==> src/rtl/hamming_pkg.sv <==
// Shared Hamming(7,4) definitions: widths, parity positions and syndrome/correction helpers.
// Latency: none (package only).
// Backpressure: not applicable.
package hamming_pkg;

  localparam int CW_W   = 7;
  localparam int DATA_W = 4;

  // Parity bits sit at the power-of-two positions of the codeword.
  localparam int P1 = 1;
  localparam int P2 = 2;
  localparam int P4 = 4;

  typedef logic [CW_W:1]   cw_t;
  typedef logic [DATA_W:1] data_t;
  typedef logic [2:0]      syn_t;

  // Decoded result as carried by the output stage.
  typedef struct packed {
    data_t data;
    logic  flag;
    syn_t  pos;
  } dec_t;

  // Each syndrome bit re-checks the parity group whose positions have
  // that power-of-two bit set; the encoder builds p1/p2/p4 from the same
  // groups, so a clean word yields zero.
  function automatic syn_t calc_syndrome(input cw_t cw);
    syn_t s;
    s = '0;
    for (int i = 1; i <= CW_W; i++) begin
      if ((i & P1) != 0) s[0] = s[0] ^ cw[i];
      if ((i & P2) != 0) s[1] = s[1] ^ cw[i];
      if ((i & P4) != 0) s[2] = s[2] ^ cw[i];
    end
    return s;
  endfunction

  // Invert the bit the syndrome points at; a zero syndrome leaves the word alone.
  function automatic cw_t correct_cw(input cw_t cw, input syn_t s);
    cw_t c;
    c = cw;
    for (int i = 1; i <= CW_W; i++) begin
      if (s == i[2:0]) c[i] = ~c[i];
    end
    return c;
  endfunction

  // Data bits live at the non-parity positions 3, 5, 6, 7.
  function automatic data_t extract_data(input cw_t cw);
    return {cw[7], cw[6], cw[5], cw[3]};
  endfunction

endpackage

==> src/rtl/hamming_syndrome.sv <==
// Combinational Hamming(7,4) check: syndrome of a codeword and its single-error-corrected data.
// Latency: 0 cycles (pure combinational).
// Backpressure: none; output follows input.
module hamming_syndrome
  import hamming_pkg::*;
(
  input  logic [CW_W:1]   cw,
  output logic [2:0]      syn,
  output logic [DATA_W:1] data
);

  // Syndrome and corrected data derived straight from the codeword.
  always_comb begin
    syn  = calc_syndrome(cw);
    data = extract_data(correct_cw(cw, calc_syndrome(cw)));
  end

endmodule

==> src/rtl/hamming_decoder.sv <==
// Hamming(7,4) decoder: syndrome in stage 1, correction + registered outputs in stage 2, saturating error counter.
// Latency: 2 cycles from input handshake to dec_valid; 1 word per cycle throughput.
// Backpressure: outputs hold while dec_valid && !dec_ready; cw_ready drops once stage 1 is also full.
module hamming_decoder
  import hamming_pkg::*;
#(
  parameter int CNT_W = 16
) (
  input  logic             clk_dec,
  input  logic             rst_dec_n,
  input  logic [CW_W:1]    codeword_in,
  input  logic             cw_valid,
  output logic             cw_ready,
  output logic [DATA_W:1]  dec_data,
  output logic             dec_valid,
  input  logic             dec_ready,
  output logic             err_flag,
  output logic [2:0]       err_pos,
  input  logic             cnt_clr,
  output logic [CNT_W-1:0] err_count
);

  localparam logic [CNT_W-1:0] CNT_MAX = '1;
  localparam logic [CNT_W-1:0] CNT_ONE = 1;

  // Stage 1 state.
  logic            s1_valid;
  logic [CW_W:1]   s1_cw;
  logic [2:0]      s1_syn;

  // Handshake / pipeline control.
  logic            in_fire;
  logic            out_fire;
  logic            s2_load;

  // Syndrome of the incoming word; the corrected data from this instance
  // is not needed because correction happens one stage later.
  logic [2:0]      in_syn;
  logic [DATA_W:1] unused_in_data;

  // Next contents of the output stage, built from the stage-1 word.
  dec_t            s2_next;

  hamming_syndrome u_syndrome (
    .cw   (codeword_in),
    .syn  (in_syn),
    .data (unused_in_data)
  );

  // Stage 2 may take a new word when it is empty or its word leaves this
  // cycle; stage 1 can accept when empty or when it drains into stage 2.
  always_comb begin
    s2_load  = !dec_valid || dec_ready;
    cw_ready = !s1_valid || s2_load;
    in_fire  = cw_valid && cw_ready;
    out_fire = dec_valid && dec_ready;
  end

  // Correction of the stage-1 word using the syndrome captured with it.
  always_comb begin
    s2_next      = '0;
    s2_next.data = extract_data(correct_cw(s1_cw, s1_syn));
    s2_next.flag = |s1_syn;
    s2_next.pos  = s1_syn;
  end

  // Stage 1: capture codeword and syndrome on input handshake.
  always_ff @(posedge clk_dec or negedge rst_dec_n) begin
    if (!rst_dec_n) begin
      s1_valid <= 1'b0;
      s1_cw    <= '0;
      s1_syn   <= '0;
    end else begin
      if (in_fire) begin
        s1_valid <= 1'b1;
        s1_cw    <= codeword_in;
        s1_syn   <= in_syn;
      end else if (s2_load) begin
        s1_valid <= 1'b0;
      end
    end
  end

  // Stage 2: register corrected result; hold everything while stalled.
  always_ff @(posedge clk_dec or negedge rst_dec_n) begin
    if (!rst_dec_n) begin
      dec_valid <= 1'b0;
      dec_data  <= '0;
      err_flag  <= 1'b0;
      err_pos   <= '0;
    end else if (s2_load) begin
      dec_valid <= s1_valid;
      if (s1_valid) begin
        dec_data <= s2_next.data;
        err_flag <= s2_next.flag;
        err_pos  <= s2_next.pos;
      end
    end
  end

  // Count corrected words as they are delivered; clear wins over increment.
  always_ff @(posedge clk_dec or negedge rst_dec_n) begin
    if (!rst_dec_n) begin
      err_count <= '0;
    end else if (cnt_clr) begin
      err_count <= '0;
    end else if (out_fire && err_flag && (err_count != CNT_MAX)) begin
      err_count <= err_count + CNT_ONE;
    end
  end

endmodule
==> config.mk <==
export PLATFORM = ihp-sg13g2
export DESIGN_NAME = hamming_decoder
export DESIGN_NICKNAME = d
export VERILOG_FILES = /design/src/rtl/hamming_pkg.sv /design/src/rtl/hamming_syndrome.sv /design/src/rtl/hamming_decoder.sv
export SDC_FILE = /design/constraint.sdc
export NUM_CORES = 1
export LEC_CHECK = 0
export CORE_ASPECT_RATIO = 0.75
export CORE_MARGIN = 18
export CORE_UTILIZATION = 40
export DETAILED_ROUTE_END_ITERATION = 10
export DONT_BUFFER_PORTS = 1
export SETUP_SLACK_MARGIN = 0.4
export SYNTH_ARGS = -nofsm -noshare
export SYNTH_HDL_FRONTEND = slang
export SYNTH_SLANG_ARGS = --single-unit
==> constraint.sdc <==
create_clock -name clk_dec -period 1.2 [get_ports clk_dec]
set_input_delay 0.06 -clock clk_dec [delete_from_list [all_inputs] [get_ports clk_dec]]
set_output_delay 0.06 -clock clk_dec [all_outputs]
set_load 0.05 [all_outputs]
==> ihp-sg13g2_excerpts/config.mk <==
# Some lines of ihp-sg13g2/config.mk
# A value set with ?= is a default, which the design's own settings replace.
export DONT_USE_CELLS += \
sg13g2_lgcp_1 \
sg13g2_sighold \
sg13g2_slgcp_1 \
sg13g2_dfrbp_2
export MIN_ROUTING_LAYER    ?= Metal2
export MAX_ROUTING_LAYER    ?= Metal5
==> ihp-sg13g2_excerpts/tech.lef <==
# Some lines of ihp-sg13g2/lef/sg13g2_tech.lef
LAYER Metal2
  TYPE ROUTING ;
  DIRECTION VERTICAL ;
  PITCH 0.48 ;
  WIDTH 0.20 ;
END Metal2
LAYER Metal3
  TYPE ROUTING ;
  DIRECTION HORIZONTAL ;
  PITCH 0.42 ;
  WIDTH 0.20 ;
END Metal3
LAYER Metal4
  TYPE ROUTING ;
  DIRECTION VERTICAL ;
  PITCH 0.48 ;
  WIDTH 0.20 ;
END Metal4
LAYER Metal5
  TYPE ROUTING ;
  DIRECTION HORIZONTAL ;
  PITCH 0.42 ;
  WIDTH 0.20 ;
END Metal5
# Some lines of ihp-sg13g2/lef/sg13g2_stdcell.lef
SITE CoreSite
  CLASS CORE ;
  SIZE 0.48 BY 3.78 ;
END CoreSite
==> ihp-sg13g2_excerpts/setRC.tcl <==
# Some lines of ihp-sg13g2/setRC.tcl
# Resistance in kohm and capacitance in pF, per um of wire. Final timing uses extracted values instead.
set_layer_rc -layer Metal2 -resistance 2.53519E-03 -capacitance 1.69121E-04
set_layer_rc -layer Metal3 -resistance 1.54329E-03 -capacitance 1.82832E-04
set_layer_rc -layer Metal4 -resistance 6.31424E-04 -capacitance 1.66454E-04
set_layer_rc -layer Metal5 -resistance 6.84051E-04 -capacitance 8.57431E-05
set_wire_rc -signal -resistance 2.07259E-03 -capacitance 1.73072E-04
set_wire_rc -clock -resistance 2.48603E-03 -capacitance 1.44812E-04
==> ihp-sg13g2_excerpts/cells.lib <==
/* An excerpt, not the whole library; the values are those that the flow read. It holds, for a
   selection of cell families, the type with the most instances after synthesis (run 1). It also
   covers part of the worst setup path after layout (run 1). Delay tables are given for some arcs of
   that path, cut to the rows and columns near its slews and loads. Everything else is left out. */
/* ihp-sg13g2/lib/sg13g2_stdcell_typ_1p20V_25C.lib */
library (sg13g2_stdcell_typ_1p20V_25C) {
  delay_model : table_lookup;
  capacitive_load_unit (1,pf);
  leakage_power_unit : "1pW";
  time_unit : "1ns";
  voltage_unit : "1V";
  nom_temperature : 25;
  nom_voltage : 1.2;
  operating_conditions (sg13g2_stdcell_typ_1p20V_25C) {
    process : 1;
    temperature : 25;
    voltage : 1.2;
  }
  lu_table_template (TIMING_DELAY_7x7ds1) {
    variable_1 : input_net_transition;
    variable_2 : total_output_net_capacitance;
  }
  cell (sg13g2_a21oi_1) {
    area : 9.072;
    pin (Y) {
      direction : "output";
      function : "!((A1*A2)+B1)";
      timing () {
        related_pin : "A2";
        timing_sense : negative_unate;
        timing_type : combinational;
        cell_rise (TIMING_DELAY_7x7ds1) {
          index_1 ("0.0186, 0.0966");
          index_2 ("0.001, 0.0234, 0.039");
          values ( \
            "0.0549455, 0.186451, 0.276798", \
            "0.0831245, 0.219637, 0.310125" \
          );
        }
      }
    }
    pin (A1) {
      direction : "input";
      capacitance : 0.00301392;
    }
    pin (A2) {
      direction : "input";
      capacitance : 0.00304949;
    }
    pin (B1) {
      direction : "input";
      capacitance : 0.00287829;
    }
  }
  cell (sg13g2_buf_8) {
    area : 23.5872;
    pin (X) {
      direction : "output";
      function : "A";
      timing () {
        related_pin : "A";
        timing_sense : positive_unate;
        timing_type : combinational;
        cell_rise (TIMING_DELAY_7x7ds1) {
          index_1 ("0.0186, 0.0966");
          index_2 ("0.001, 0.1872");
          values ( \
            "0.0558704, 0.128711", \
            "0.0936785, 0.167695" \
          );
        }
      }
    }
    pin (A) {
      direction : "input";
      capacitance : 0.00856578;
    }
  }
  cell (sg13g2_dfrbpq_1) {
    area : 48.9888;
    cell_leakage_power : 510.516;
    pin (Q) {
      direction : "output";
      function : "IQ";
    }
    pin (CLK) {
      direction : "input";
      capacitance : 0.00276968;
    }
    pin (D) {
      direction : "input";
      capacitance : 0.00141962;
    }
    pin (RESET_B) {
      direction : "input";
      capacitance : 0.00508666;
    }
    ff (IQ,IQN) {
      clear : "RESET_B'";
      clocked_on : "CLK";
      next_state : "D";
    }
  }
  cell (sg13g2_dfrbpq_2) {
    area : 50.8032;
    pin (Q) {
      direction : "output";
      function : "IQ";
      timing () {
        related_pin : "CLK";
        timing_sense : non_unate;
        timing_type : rising_edge;
        cell_rise (TIMING_DELAY_7x7ds1) {
          index_1 ("0.0186, 0.0966, 0.174");
          index_2 ("0.001, 0.0468");
          values ( \
            "0.167479, 0.239245", \
            "0.205028, 0.276785", \
            "0.230715, 0.302456" \
          );
        }
      }
    }
    pin (CLK) {
      direction : "input";
      capacitance : 0.00277906;
    }
    pin (D) {
      direction : "input";
      capacitance : 0.00142328;
    }
    pin (RESET_B) {
      direction : "input";
      capacitance : 0.00513072;
    }
    ff (IQ,IQN) {
      clear : "RESET_B'";
      clocked_on : "CLK";
      next_state : "D";
    }
  }
  cell (sg13g2_nand2_1) {
    area : 7.2576;
    cell_leakage_power : 81.2456;
    pin (Y) {
      direction : "output";
      function : "!(A*B)";
    }
    pin (A) {
      direction : "input";
      capacitance : 0.00288593;
    }
    pin (B) {
      direction : "input";
      capacitance : 0.00297812;
    }
  }
  cell (sg13g2_nand3_1) {
    area : 9.072;
    pin (Y) {
      direction : "output";
      function : "!(A*B*C)";
      timing () {
        related_pin : "C";
        timing_sense : negative_unate;
        timing_type : combinational;
        cell_fall (TIMING_DELAY_7x7ds1) {
          index_1 ("0.0186, 0.0966, 0.174");
          index_2 ("0.001, 0.0234");
          values ( \
            "0.0571511, 0.192513", \
            "0.0828929, 0.223763", \
            "0.099889, 0.250183" \
          );
        }
      }
    }
    pin (A) {
      direction : "input";
      capacitance : 0.00287977;
    }
    pin (B) {
      direction : "input";
      capacitance : 0.00300949;
    }
    pin (C) {
      direction : "input";
      capacitance : 0.00297917;
    }
  }
  cell (sg13g2_o21ai_1) {
    area : 9.072;
    cell_leakage_power : 126.64;
    pin (Y) {
      direction : "output";
      function : "!((A1+A2)*B1)";
    }
    pin (A1) {
      direction : "input";
      capacitance : 0.00337155;
    }
    pin (A2) {
      direction : "input";
      capacitance : 0.0033406;
    }
    pin (B1) {
      direction : "input";
      capacitance : 0.00320963;
    }
  }
  cell (sg13g2_or3_2) {
    area : 14.5152;
    pin (X) {
      direction : "output";
      function : "(A+B+C)";
      timing () {
        related_pin : "B";
        timing_sense : positive_unate;
        timing_type : combinational;
        cell_fall (TIMING_DELAY_7x7ds1) {
          index_1 ("0.0966, 0.174");
          index_2 ("0.001, 0.0468");
          values ( \
            "0.19095, 0.282222", \
            "0.214567, 0.306466" \
          );
        }
      }
    }
    pin (A) {
      direction : "input";
      capacitance : 0.00258569;
    }
    pin (B) {
      direction : "input";
      capacitance : 0.00252154;
    }
    pin (C) {
      direction : "input";
      capacitance : 0.00239671;
    }
  }
}
The excerpt's cells in the synthesized netlist (run 1)
- instances and area (cell ; count ; area of all instances (um^2)):
    dfrbpq_1 ; 33 ; 1616.6
    o21ai_1 ; 13 ; 117.9
    nand2_1 ; 13 ; 94.3
    a21oi_1 ; 9 ; 81.6
    nand3_1 ; 5 ; 45.4
    or3_2 ; 2 ; 29.0
    types not in the excerpt (21) ; 87 ; 996.1
    total ; 162 ; 2981.1

Worst setup path after layout (run 1), arc by arc
Loads are pin plus wire capacitance. Wire resistance can move a delay away from a plain table lookup.
- path kind: register to register
- launch clock arrival: 0.2203 ns
- arc by arc (cell ; timing arc ; edge in and out ; wire delay to the input (ns) ; slew at the input (ns) ; fanout ; load capacitance (pF) ; cell delay (ns) ; arrival at the output (ns)):
    dfrbpq_2 ; CLK -> Q ; rise -> rise ; 0.0000 ; 0.0401 ; 2 ; 0.0100 ; 0.1919 ; 0.4121
    buf_1 ; A -> X ; rise -> rise ; 0.0001 ; 0.0347 ; 1 ; 0.0105 ; 0.0844 ; 0.4966
    buf_8 ; A -> X ; rise -> rise ; 0.0001 ; 0.0514 ; 3 ; 0.0162 ; 0.0778 ; 0.5744
    and4_2 ; C -> X ; rise -> rise ; 0.0001 ; 0.0230 ; 4 ; 0.0194 ; 0.2052 ; 0.7797
    nand3_1 ; C -> Y ; rise -> fall ; 0.0002 ; 0.0718 ; 2 ; 0.0082 ; 0.1197 ; 0.8996
    or3_2 ; B -> X ; fall -> fall ; 0.0001 ; 0.1059 ; 1 ; 0.0070 ; 0.2058 ; 1.1055
    a21oi_1 ; A2 -> Y ; fall -> rise ; 0.0001 ; 0.0481 ; 1 ; 0.0038 ; 0.0824 ; 1.1880
- arrival: 1.1880 ns
- required time: 1.2933 ns
- slack: 0.1052 ns

==> flow_results.org, run 1 <==
** Run status
- The flow ran to the end, but the final reports show violations.
- The checks that failed: negative hold slack, max-fanout violations.

** Die
- Core Footprint :: 0.00714 mm²
- The floorplan has 19 rows.
- Once the floorplan was initialized, standard cells occupied roughly two fifths of the core.
- The die is 136 µm wide.
- Num tapcells :: 0
- The floorplan step defined a die boundary enclosing 0.0150 mm².
- Vertical die dimension :: 111 µm
- 38 I/O pins were placed.

** Clock network
- Clock buffer count from CTS :: 9
- After clock tree synthesis, the clock-pin slew on the worst setup and hold paths is around 40 ps.
- CTS saw 33 sinks.
- Number of levels in the clock H-tree :: 3
- TritonCTS clock tree :: built
- Clock root buffer :: sg13g2_buf_4
- The later pin in the worst-skew pair is clocked with a latency of roughly 220 ps.
- Number of buffers on the longest clock path :: 2

** Route
- The first routing iteration left 70 violations.
- Via count of the routed design :: 1432
- Remaining antenna violation count :: 0
- Dividing the detail-routed wire length by the instance count gives ~25 µm.
- Sum of routed wire length over all layers :: just over 6000 µm
- The first TritonRoute pass finished after 4 iterations.
- For this run, design rule violations remaining after detail routing come to 0.
- Average vias per placed instance :: around 6.0

** Finish
- Leading cell types in the layout, fill and taps excluded :: sg13g2_buf_1, sg13g2_dfrbpq_1, sg13g2_inv_1
- Of the cells placed in the final design, the portion with a size suffix greater than 1 is a little under a third.
- Relative to the synthesized area, the layout overhead comes to 33.4%.
- The net count of the finished layout is ~250.
- Ant diodes :: 0
- Non-Filler Cell Area, Final :: ~0.0040 mm²
- Number of cells in the finished layout apart from fillers :: 240
- After filler insertion, the fill cell instance count of the layout stands at about 380.
- Core utilization of the finished layout :: between 50% and 60%
- Leaving out fill and tap cells, the most frequent cell in the layout is sg13g2_buf_1.

** Worst setup path
- For the worst setup path, the data required time is between 1000 and 1500 ps.
- STA classifies the critical path startpoint as a register.
- Along the worst path, the maximum fanout reaches 4.
- Crit Path Class :: register to register
- CP Cell Sequence :: buf_1, buf_8, and4_2, nand3_1, or3_2, a21oi_1
- CP max stage delay :: 210 ps
- Worst endpoint data arrival time :: about 1200 ps
- For this design, the slowest cell found on the critical path is sg13g2_and4_2.
- Critical path buffer and inverter count :: 2
- Kind of cell with the highest combined delay on the critical path :: simple AND/OR/NAND/NOR gates
- The setup check on the worst reg-to-reg path leaves a slack of 110 ps.
- Worst Setup End Kind :: register

** Flow run
- The tool flagged a number of max-cap violations equal to 0.

** Logic synthesis
- Unique cell type count in the Yosys netlist :: 27
- Sequential area share after synthesis :: 54.2%
- In the synthesized netlist, the number of instances is approximately 160.
- A synthesized cell averages 18.4 µm².
- Nets in the synthesized netlist :: 174
- In this run the cell area of the synthesized design comes to around 0.003 mm².
- For this run, the leading register cell type out of synthesis is sg13g2_dfrbpq_1.
- Flop and latch count out of synthesis :: 33
- Warnings, synthesis :: 1

** Timing
- On the final layout, the worst clock skew is about 6.8 ps.
- Setup total negative slack on the finished layout was measured at 0 ps.
- Final-layout worst hold slack :: -108 ps
- The max-fanout violation count was 1.
- Number of setup violations in the final report :: 0
- Dividing the final minimum period by the clock period gives 91.2%.
- Count of endpoints failing hold in the final timing report :: 10
- For this run, the top clock speed supported by timing is between 900 and 1000 MHz.
- Smallest setup slack after layout :: 105 ps
- Min Clock Period, post-route :: roughly 1100 ps
- RSZ-0062 raised after global routing :: yes
- Final slew viol count :: 0
- At the pin with the least slew margin, the transition time is about 300 ps.
- The worst pin sits at a relative slew slack of 88.0%.

** Placement
- Cell count after placement :: 184
- Placed cell area :: roughly 0.0032 mm²
- Input and output buffers added on the ports amount to 0.
- The congestion estimate from routability-driven global placement came to approximately 0.48.
- Worst Setup Slack post-DPL :: 79.4 ps
- Detailed placement ended at an HPWL of approximately 4100 µm.

** Pwr
- The design draws 2.73 mW.
- In this run the static leakage power is around 220 nW.
- For this design the ratio of total power to cell area is 687 mW/mm².
- VDD sags by at most about 0.024 V.

** Global route
- For this run, the total global-route usage over all layers was measured as between 5 and 6%.
- Remaining Overflow, GRT :: 0
- Antenna violations before repair :: 0
- Entering global routing, the biggest net connects 34 pins.
- The number of global-route vias before repair came to between 1500 and 2000.
- The first global-routing pass estimated 9760 µm of wire.

** Min path
- Type of the tightest min-delay check :: input port to register
-- synthesized netlist by cell type, drive strengths merged (2+ instances only) --
library cell | number | area share [%]
xnor2 | 5 | 2.4
nor4 | 4 | 2.2
and4 | 2 | 0.97
nor2b | 5 | 1.5
nand3b | 4 | 1.7
o21ai | 13 | 4.0
nand2 | 13 | 3.2
and2 | 2 | 0.61
a21oi | 9 | 2.7
buf | 5 | 1.3
mux2 | 12 | 7.4
dfrbpq | 33 | 54
or3 | 4 | 1.8
inv | 8 | 1.5
xor2 | 7 | 3.4
nor3 | 9 | 3.0
nand4 | 6 | 2.2
nor2 | 11 | 2.7
nand2b | 3 | 0.91
nand3 | 5 | 1.5
-- layer usage --
metal	vias up	GRT usage (%)	wire length, µm
Metal2	664	15.2	3380
Metal1	747	-	-
Metal5	-	0	0
Metal3	21	9.18	2650
Metal4	0	0	75
-- final timing paths --
check                                from       endpoint  cells past startpoint
worst max register to register  dec_valid   err_count[4]                      6
min in group asynchronous       rst_dec_n      s1_syn[1]                      1
worst max-delay path            dec_valid   err_count[4]                      6
worst min register to register   s1_valid      dec_valid                      1
max in group asynchronous       rst_dec_n  err_count[15]                      1
worst min-delay path              cnt_clr   err_count[7]                      1
-- flip-flops by register name, indices dropped and copies added, names as in the netlist --
register / cells
s1_syn: 3
dec_data: 4
dec_valid: 1
err_pos: 3
s1_valid: 1
err_flag: 1
s1_cw: 4
err_count: 16
-- layout make-up --
class / count / area, µm² / share of cell area [%]
multi-input combinational: 116 / 1390 / 34.9
clock buffer: 9 / 131 / 3.28
timing repair buffer: 67 / 737 / 18.5
inverter: 8 / 43.5 / 1.09
clock inverter: 7 / 38.1 / 0.958
sequential: 33 / 1640 / 41.3
-- what timing repair did --
| action | 4_1_cts | 5_1_grt |
|---|---|---|
| resized for setup | 22 | 21 |
| pin swaps | 16 | 14 |
| cloned | 0 | 0 |
| endpoints found under the hold margin | 49 | 45 |
| setup buffers | 24 | 10 |
| hold buffers | 5 | 1 |
| endpoints found under the setup margin | 27 | 41 |
-- logic make-up (layout without fill, tap and decap cells) --
| kind of cell | Yosys count | in the layout | synth area share, % |
|---|---|---|---|
| buffers and inverters | 13 | 91 | 2.74 |
| multiplexers | 12 | 12 | 7.36 |
| XOR/XNOR | 12 | 12 | 5.84 |
| AO/OA/AOI/OAI | 23 | 23 | 7.12 |
| flip-flops | 33 | 33 | 54.2 |
| AND/OR/NAND/NOR | 69 | 69 | 22.7 |
-- report_power, final --
group	total (mW)	internal [mW]	switching, mW
logic	0.322	0.167	0.154
registers	1.85	1.65	0.193
clock network	0.562	0.292	0.270
total	2.73	2.11	0.618
Note: power is estimated with default switching activity, not from simulation.
==> run 2, diff against run 1 <==
--- a/config.mk
+++ b/config.mk
@@ -10,6 +10,7 @@
 export CORE_UTILIZATION = 40
 export DETAILED_ROUTE_END_ITERATION = 10
 export DONT_BUFFER_PORTS = 1
+export MAX_ROUTING_LAYER = Metal4
 export SETUP_SLACK_MARGIN = 0.4
 export SYNTH_ARGS = -nofsm -noshare
 export SYNTH_HDL_FRONTEND = slang
==> flow_results.org, run 2 (synthesis gave the netlist of run 1 again) <==
** Clock network
- The number of clock buffers added by TritonCTS is 9.
- TritonCTS clock tree :: built
- Number of levels in the clock H-tree :: 3
- Clock Latency Late Sink :: 220 ps
- After clock tree synthesis, the clock-pin slew on the worst setup and hold paths is 40 ps.
- Number of buffers on the longest clock path :: 2
- The root buffer cell chosen for the clock tree is sg13g2_buf_4.
- Clock net sink count :: 33

** Route
- 1st-iter DRT viols :: 42
- Summed over all layers, the routed wires come to between 6000 and 7000 µm.
- Remaining DRCs :: 0
- Detailed routing inserted a total of about 1400 vias.
- Using the TritonRoute via totals, the vias-per-cell ratio works out to just under 6.
- Wirelength per Cell :: around 26 µm
- Number of iterations in the first detailed-routing pass :: 4
- The count of nets left with antenna violations once routing finished came out at 0.

** Finish
- The register with the most flip-flops in the layout has 16 of them.
- Signed area change from the synthesized netlist to the final layout :: 33.4%
- Register name with the most flops :: err_count
- In the layout the commonest cells are sg13g2_buf_1, sg13g2_dfrbpq_1, sg13g2_inv_1.
- Cells fill a little under three fifths of the core in the end.
- The filler cells instantiated in the layout total around 380.
- # nets final :: roughly 250
- The multi-input combinational cells in the finished layout cover a total of about 0.0014 mm².
- In the final layout, the share of cells above drive strength 1 is 30.0%.
- In the final layout, the registers with the most flip-flops are err_count x16, dec_data x4, s1_cw x4.
- The library cell used most frequently in the layout, excluding fill and tap cells, is sg13g2_buf_1.
- Sequential cell area in the final layout :: around 0.0016 mm²
- Ant diodes :: 0
- After routing the design area is a little under 0.004 mm².

** Pwr
- For this design the ratio of total power to cell area is 686 mW/mm².
- Share of power burned in registers :: between 60% and 70%
- Net switching is 22.6% of the power.
- Leakage component of the power :: between 200 and 250 nW
- Power Internal :: 2.11 mW
- Largest vdd supply drop :: roughly 0.025 V
- Reported net switching power :: around 0.62 mW
- Combinational logic is responsible for a little under an eighth of the overall power.
- Proportion of power drawn by the clock network :: 20.6%
- Summing internal, switching and leakage power gives ~2.7 mW.

** Timing
- RSZ-0062 raised after global routing :: yes
- Final hold analysis gives a worst-case slack of -108 ps.
- Final cycle utilization of the critical path :: roughly nine tenths
- Setup violations remaining at the end of the flow were counted as 0.
- The clock period could shrink to between 1000 and 1500 ps.
- Final slew viol count :: 0
- Measured against its own limit, the worst slew margin works out to between 80% and 90%.
- For the final database, setup skew stands at ~5.6 ps.
- Actual transition at the worst max-transition pin :: 306 ps
- The max-fanout violation count was 1.
- Across all setup checks in the final design, the least slack found is between 100 and 150 ps.
- Highest attainable clock frequency :: approximately 900 MHz
- Count of endpoints failing hold in the final timing report :: 10

** Min path
- The worst hold path terminates at err_count[7].
- The tightest min-delay check is of the input port to register type.
- The worst hold path begins at cnt_clr.
- Counting instances, the worst hold path has a depth of 1.

** Worst setup path
- The worst setup path is of the register to register kind.
- Critical path buffer and inverter count :: 3
- The critical path goes through buf_1, buf_8, and4_2, nand3_1, buf_1, o21ai_1, a21oi_1.
- Worst-case reg-to-reg path depth :: 7
- Worst setup path startpoint :: dec_valid
- The worst register-to-register path ends at err_count[4].
- STA classifies the critical path endpoint as a register.
- The slowest stage of the critical path belongs to the cell sg13g2_and4_2.
- The worst register-to-register path has a setup slack of approximately 100 ps.
- The largest single stage delay on the critical path is 210 ps.
- Kind of cell with the highest combined delay on the critical path :: simple AND/OR/NAND/NOR gates
- The worst setup path is launched from a register.
- Required @ worst endpoint :: roughly 1300 ps
- Worst endpoint data arrival time :: between 1000 and 1500 ps
- Critical register-to-register path startpoint :: dec_valid
- Of all nets on the critical path, the largest fanout is 4.
- Most used cell along the critical path :: sg13g2_buf_1

** Global route
- The first global-routing pass estimated 9730 µm of wire.
- The number of global-route vias before repair came to 1554.
- The initial antenna violation count came to 0.
- Entering global routing, the biggest net connects 34 pins.
- Total global-route track usage :: under 10%
- Summed over all layers, the global routing overflow is 0.

** Die
- In this run the count of I/O pins placed on the die edge is 38.
- Effective utilization at floorplan :: 41.8%
- In this run the standard cell core region covers between 0.007 and 0.008 mm².
- Floorplan die area :: 0.0150 mm²
- Num tapcells :: 0
- Vertical die dimension :: 111 µm
- FP Rows :: 19
- The floorplan step set the die width to about 140 µm.

** Flow run
- Max capacitance violation total :: 0

** Placement
- RePlAce Congestion :: 0.591
- In this run the tool buffered the top-level ports with 0 buffer cells.
- Worst Setup Slack post-DPL :: about 79 ps
- Summing all placed instances gives a cell area of ~0.0032 mm².
- DP Wirelength :: between 4000 and 5000 µm

** Run status
- The flow ran to the end, but the final reports show violations.
- The checks that failed: negative hold slack, max-fanout violations.
[run 2: cell counts in the layout (fill, tap and decap cells not counted)]
No cell type changed its count.
[run 2: power by group through the flow]
stage	combinational [mW]	sequential (mW)	clock (mW)
floorplan	0.152	1.87	0
global route	0.351	1.86	0.630
CTS	0.267	1.85	0.578
global placement	0.210	1.86	0
finish	0.322	1.85	0.562
detailed placement	0.217	1.87	0
[run 2: what timing repair did]
| item | 4_1_cts | 5_1_grt |
|---|---|---|
| setup endpoints to repair | 27 | 41 |
| gates resized for setup | 22 | 21 |
| pin swaps | 16 | 14 |
| setup buffers | 24 | 10 |
| hold buffers | 5 | 1 |
| endpoints found under the hold margin | 49 | 45 |
| cloned | 0 | 0 |
[run 2: area by class of cell]
class / count / share of cell area [%]
Sequential cell: 33 / 41.3
Multi-Input combinational cell: 116 / 34.9
Timing Repair Buffer: 67 / 18.5
Clock buffer: 9 / 3.28
Inverter: 8 / 1.09
Clock inverter: 7 / 0.958
[run 2: worst max path at each step]
stage	cells after the start	slack (ps)	to
2_1_floorplan	3	-50	s1_cw[3]
3_3_place_gp	6	120	err_count[10]
3_5_place_dp	5	80	err_count[14]
4_1_cts	4	140	err_count[10]
5_1_grt	7	30	err_count[12]
6_report	7	100	err_count[4]
[run 2: metal layers]
metal | up-vias | track usage [%] | wire length, µm | part of all wire (%)
Metal3 | 16 | 9.21 | 2650 | 43
Metal2 | 650 | 15.1 | 3420 | 56
Metal4 | 0 | 0 | 81 | 1.3
Metal5 | - | - | 0 | 0
Metal1 | 747 | - | - | -
[run 2: per-stage QoR]
stage / TNS (ps) / std cells
CTS: 0 / 229
global route: 0 / 240
detailed placement: 0 / 184
finish: 0 / 240
global placement: 0 / 184
floorplan: -218 / 162
==> run 3, diff against run 2 <==
--- a/config.mk
+++ b/config.mk
@@ -8,6 +8,7 @@
 export CORE_ASPECT_RATIO = 0.75
 export CORE_MARGIN = 18
 export CORE_UTILIZATION = 40
+export CTS_BUF_LIST = sg13g2_buf_8
 export DETAILED_ROUTE_END_ITERATION = 10
 export DONT_BUFFER_PORTS = 1
 export MAX_ROUTING_LAYER = Metal4
==> flow_results.org, run 3 (synthesis gave the netlist of run 1 again) <==
** Die
- FP Rows :: 19
- Floorplan die area :: approximately 0.015 mm²
- The die is roughly 110 µm tall.
- Num tapcells :: 0
- Measured along the x axis, the die boundary spans around 140 µm.
- Boundary pin count :: 38
- After floorplanning, the core was sized to cover between 0.007 and 0.008 mm².
- Effective utilization at floorplan :: approximately two fifths

** Timing
- Min Clock Period, post-route :: approximately 1100 ps
- Final cycle utilization of the critical path :: just over 90%
- Number of max-fanout violations in the final report :: 0
- Count of endpoints failing hold in the final timing report :: 27
- Final setup skew :: 4.11 ps
- At the pin with the least slew margin, the transition time is roughly 300 ps.
- Highest attainable clock frequency :: 894 MHz
- Worst slew margin relative to its limit :: 87.9%
- RSZ-0062 raised after global routing :: yes
- Hold timing on the final database bottoms out at a slack of -5.89 ps.
- Setup violations remaining at the end of the flow were counted as 0.
- Final slew viol count :: 0

** Finish
- Number of cells in the finished layout apart from fillers :: between 200 and 250
- 0 antenna diodes ended up in the layout.
- # nets final :: 247
- Most common cell after layout, fill and taps aside :: sg13g2_buf_1
- Leading cell types in the layout, fill and taps excluded :: sg13g2_buf_1, sg13g2_dfrbpq_1, sg13g2_inv_1, sg13g2_buf_8, sg13g2_dfrbpq_2
- The register with the most flip-flops in the layout has 16 of them.
- The area growth from synthesis to layout is 34.2%.
- Biggest regs :: err_count x16, dec_data x4, s1_cw x4
- Ranked by flip-flop count, first place goes to err_count.
- Share of final-layout standard cells stronger than drive strength 1 :: roughly 30%

** Worst setup path
- The worst setup path is launched from a register.
- Standard cell with the maximum stage delay on the critical path :: sg13g2_dfrbpq_2
- In this run the worst path has a maximum fanout of 4.
- Required @ worst endpoint :: approximately 1300 ps
- Walking the worst path, the cells encountered are nand4_1, buf_2, nor4_2, buf_2, buf_1, o21ai_1, nor2b_1.
- For the worst setup path, the data arrival time is approximately 1200 ps.
- The largest single stage delay on the critical path is roughly 190 ps.
- The critical path is of the register to register type.
- Most used cell along the critical path :: sg13g2_buf_2
- The worst setup path is captured at a register.
- Worst-case reg-to-reg path depth :: 7

** Placement
- Cell count after placement :: around 180
- The count of buffers added on input and output ports is 0.
- Routability-driven placement finished with a final weighted congestion of approximately 0.59.
- DP Wirelength :: about 4100 µm

** Route
- The routed layout has about 1400 vias.
- Metal4 wire length :: around 290 µm
- The pre-antenna-repair detailed-routing pass consisted of 4 iterations.
- Dividing the detail-routed wire length by the instance count gives 26.3 µm.
- Dividing the detail-routed via count by the number of cells gives ~6.0.
- Wire segments on Metal3 add up to 2690 µm in the final route.
- The detail route stage leaves a number of antenna-violating nets equal to 0.
- Total routed wire length on the Metal2 layer :: 3340 µm
- In this run the top signal layer used is Metal4.
- 1st-iter DRT viols :: 67
- Remaining DRCs :: 0
- Sum of routed wire length over all layers :: ~6300 µm

** Global route
- After global routing the overflow that remains totals 0.
- Wire length of the first global-routing pass :: 9710 µm
- The initial antenna violation count is 0.
- Total global-route track usage :: 8.22%
- Pin count of the biggest net entering global routing :: 30
- The number of global-route vias before repair is between 1500 and 2000.

** Pwr
- Total power after layout :: approximately 3.0 mW
- Power share of the combinational group :: between 9 and 10%
- Proportion of power drawn by the clock network :: between 20% and 30%
- The share of total power dissipated in sequential elements is between 60% and 70%.
- Reported net switching power :: 0.661 mW
- Power Internal :: 2.38 mW
- The analysis attributes to cell leakage a power of between 200 and 250 nW.
- For this design the ratio of total power to cell area is roughly 760 mW/mm².
- Largest vdd supply drop :: ~0.030 V
- Net switching is around 22% of the power.

** Min path
- Type of the tightest min-delay check :: input port to asynchronous set/reset pin

** Clock network
- The clock passes through at most 2 buffers.
- The later pin in the worst-skew pair is clocked with a latency of 170 ps.
- Number of levels in the clock H-tree :: 3
- TritonCTS clock tree :: built
- Clk slew on worst S/H paths :: about 30 ps
- TritonCTS created 9 clock buffers.
- Clock root buffer :: sg13g2_buf_8
- For this design, the sink count on the clock tree is 33.

** Run status
- The checks that failed: negative hold slack.
- The flow ran to the end, but the final reports show violations.

** Flow run
- Max-cap violations in this run came to 0.
==> run 3: final timing paths <==
kind	from	endpoint	slack (ps)
setup / recovery	err_count[4]	err_count[13]	80
hold reg to reg	s1_valid	dec_valid	320
min in group clk_dec	cnt_clr	err_count[12]	10
setup reg to reg	err_count[4]	err_count[13]	80
max in group asynchronous	rst_dec_n	s1_cw[6]	700
hold / removal	rst_dec_n	err_count[12]	-6
==> run 3: layout make-up <==
class / count / area [µm²]
fill: 374 / 3140
timing repair buffer: 67 / 666
sequential: 33 / 1640
multi-input combinational: 116 / 1400
clock buffer: 9 / 212
clock inverter: 7 / 38.1
inverter: 8 / 43.5
==> run 3: routing by layer <==
layer	vias up	global-route usage (%)
Metal5	-	-
Metal1	746	-
Metal2	654	14.9
Metal3	49	9.30
Metal4	0	0.154
==> run 3: critical path: cells and delay by family, from the launching register on <==
family	cells	cell delay, ps
simple gates	3	400
buf+inv	3	350
flops	1	190
compound gates	1	60
==> run 3: metrics by stage <==
stage / cell area (µm²) / setup TNS [ps] / utilization [%] / hold WS (ps) / setup slack [ps]
3_5_place_dp: 3210 / 0 / 45.0 / 127 / 79.4
2_1_floorplan: 3080 / -218 / - / 157 / -51.5
5_1_grt: 4000 / -0.843 / 56.1 / 5.97 / -0.843
4_1_cts: 3840 / 0 / 53.8 / 1.56 / 140
3_3_place_gp: 3210 / 0 / 45.0 / 126 / 120
6_report: 4000 / 0 / 56.1 / -5.89 / 81.0
==> run 3: power groups by stage <==
stage                     combinational, mW  clock [mW]  sequential [mW]
after floorplan                       0.152           0             1.87
after global placement                0.210           0             1.86
after detailed placement              0.217           0             1.87
after CTS                             0.271       0.900             1.86
after global routing                  0.330       0.956             1.87
final                                 0.301       0.888             1.85
==> run 3: timing repair <==
item	in CTS	in global routing
gates resized for setup	22	17
endpoints found under the setup margin	26	36
setup buffers	26	10
hold endpoints to repair	13	0
pin swaps	15	13
hold buffers	4	0
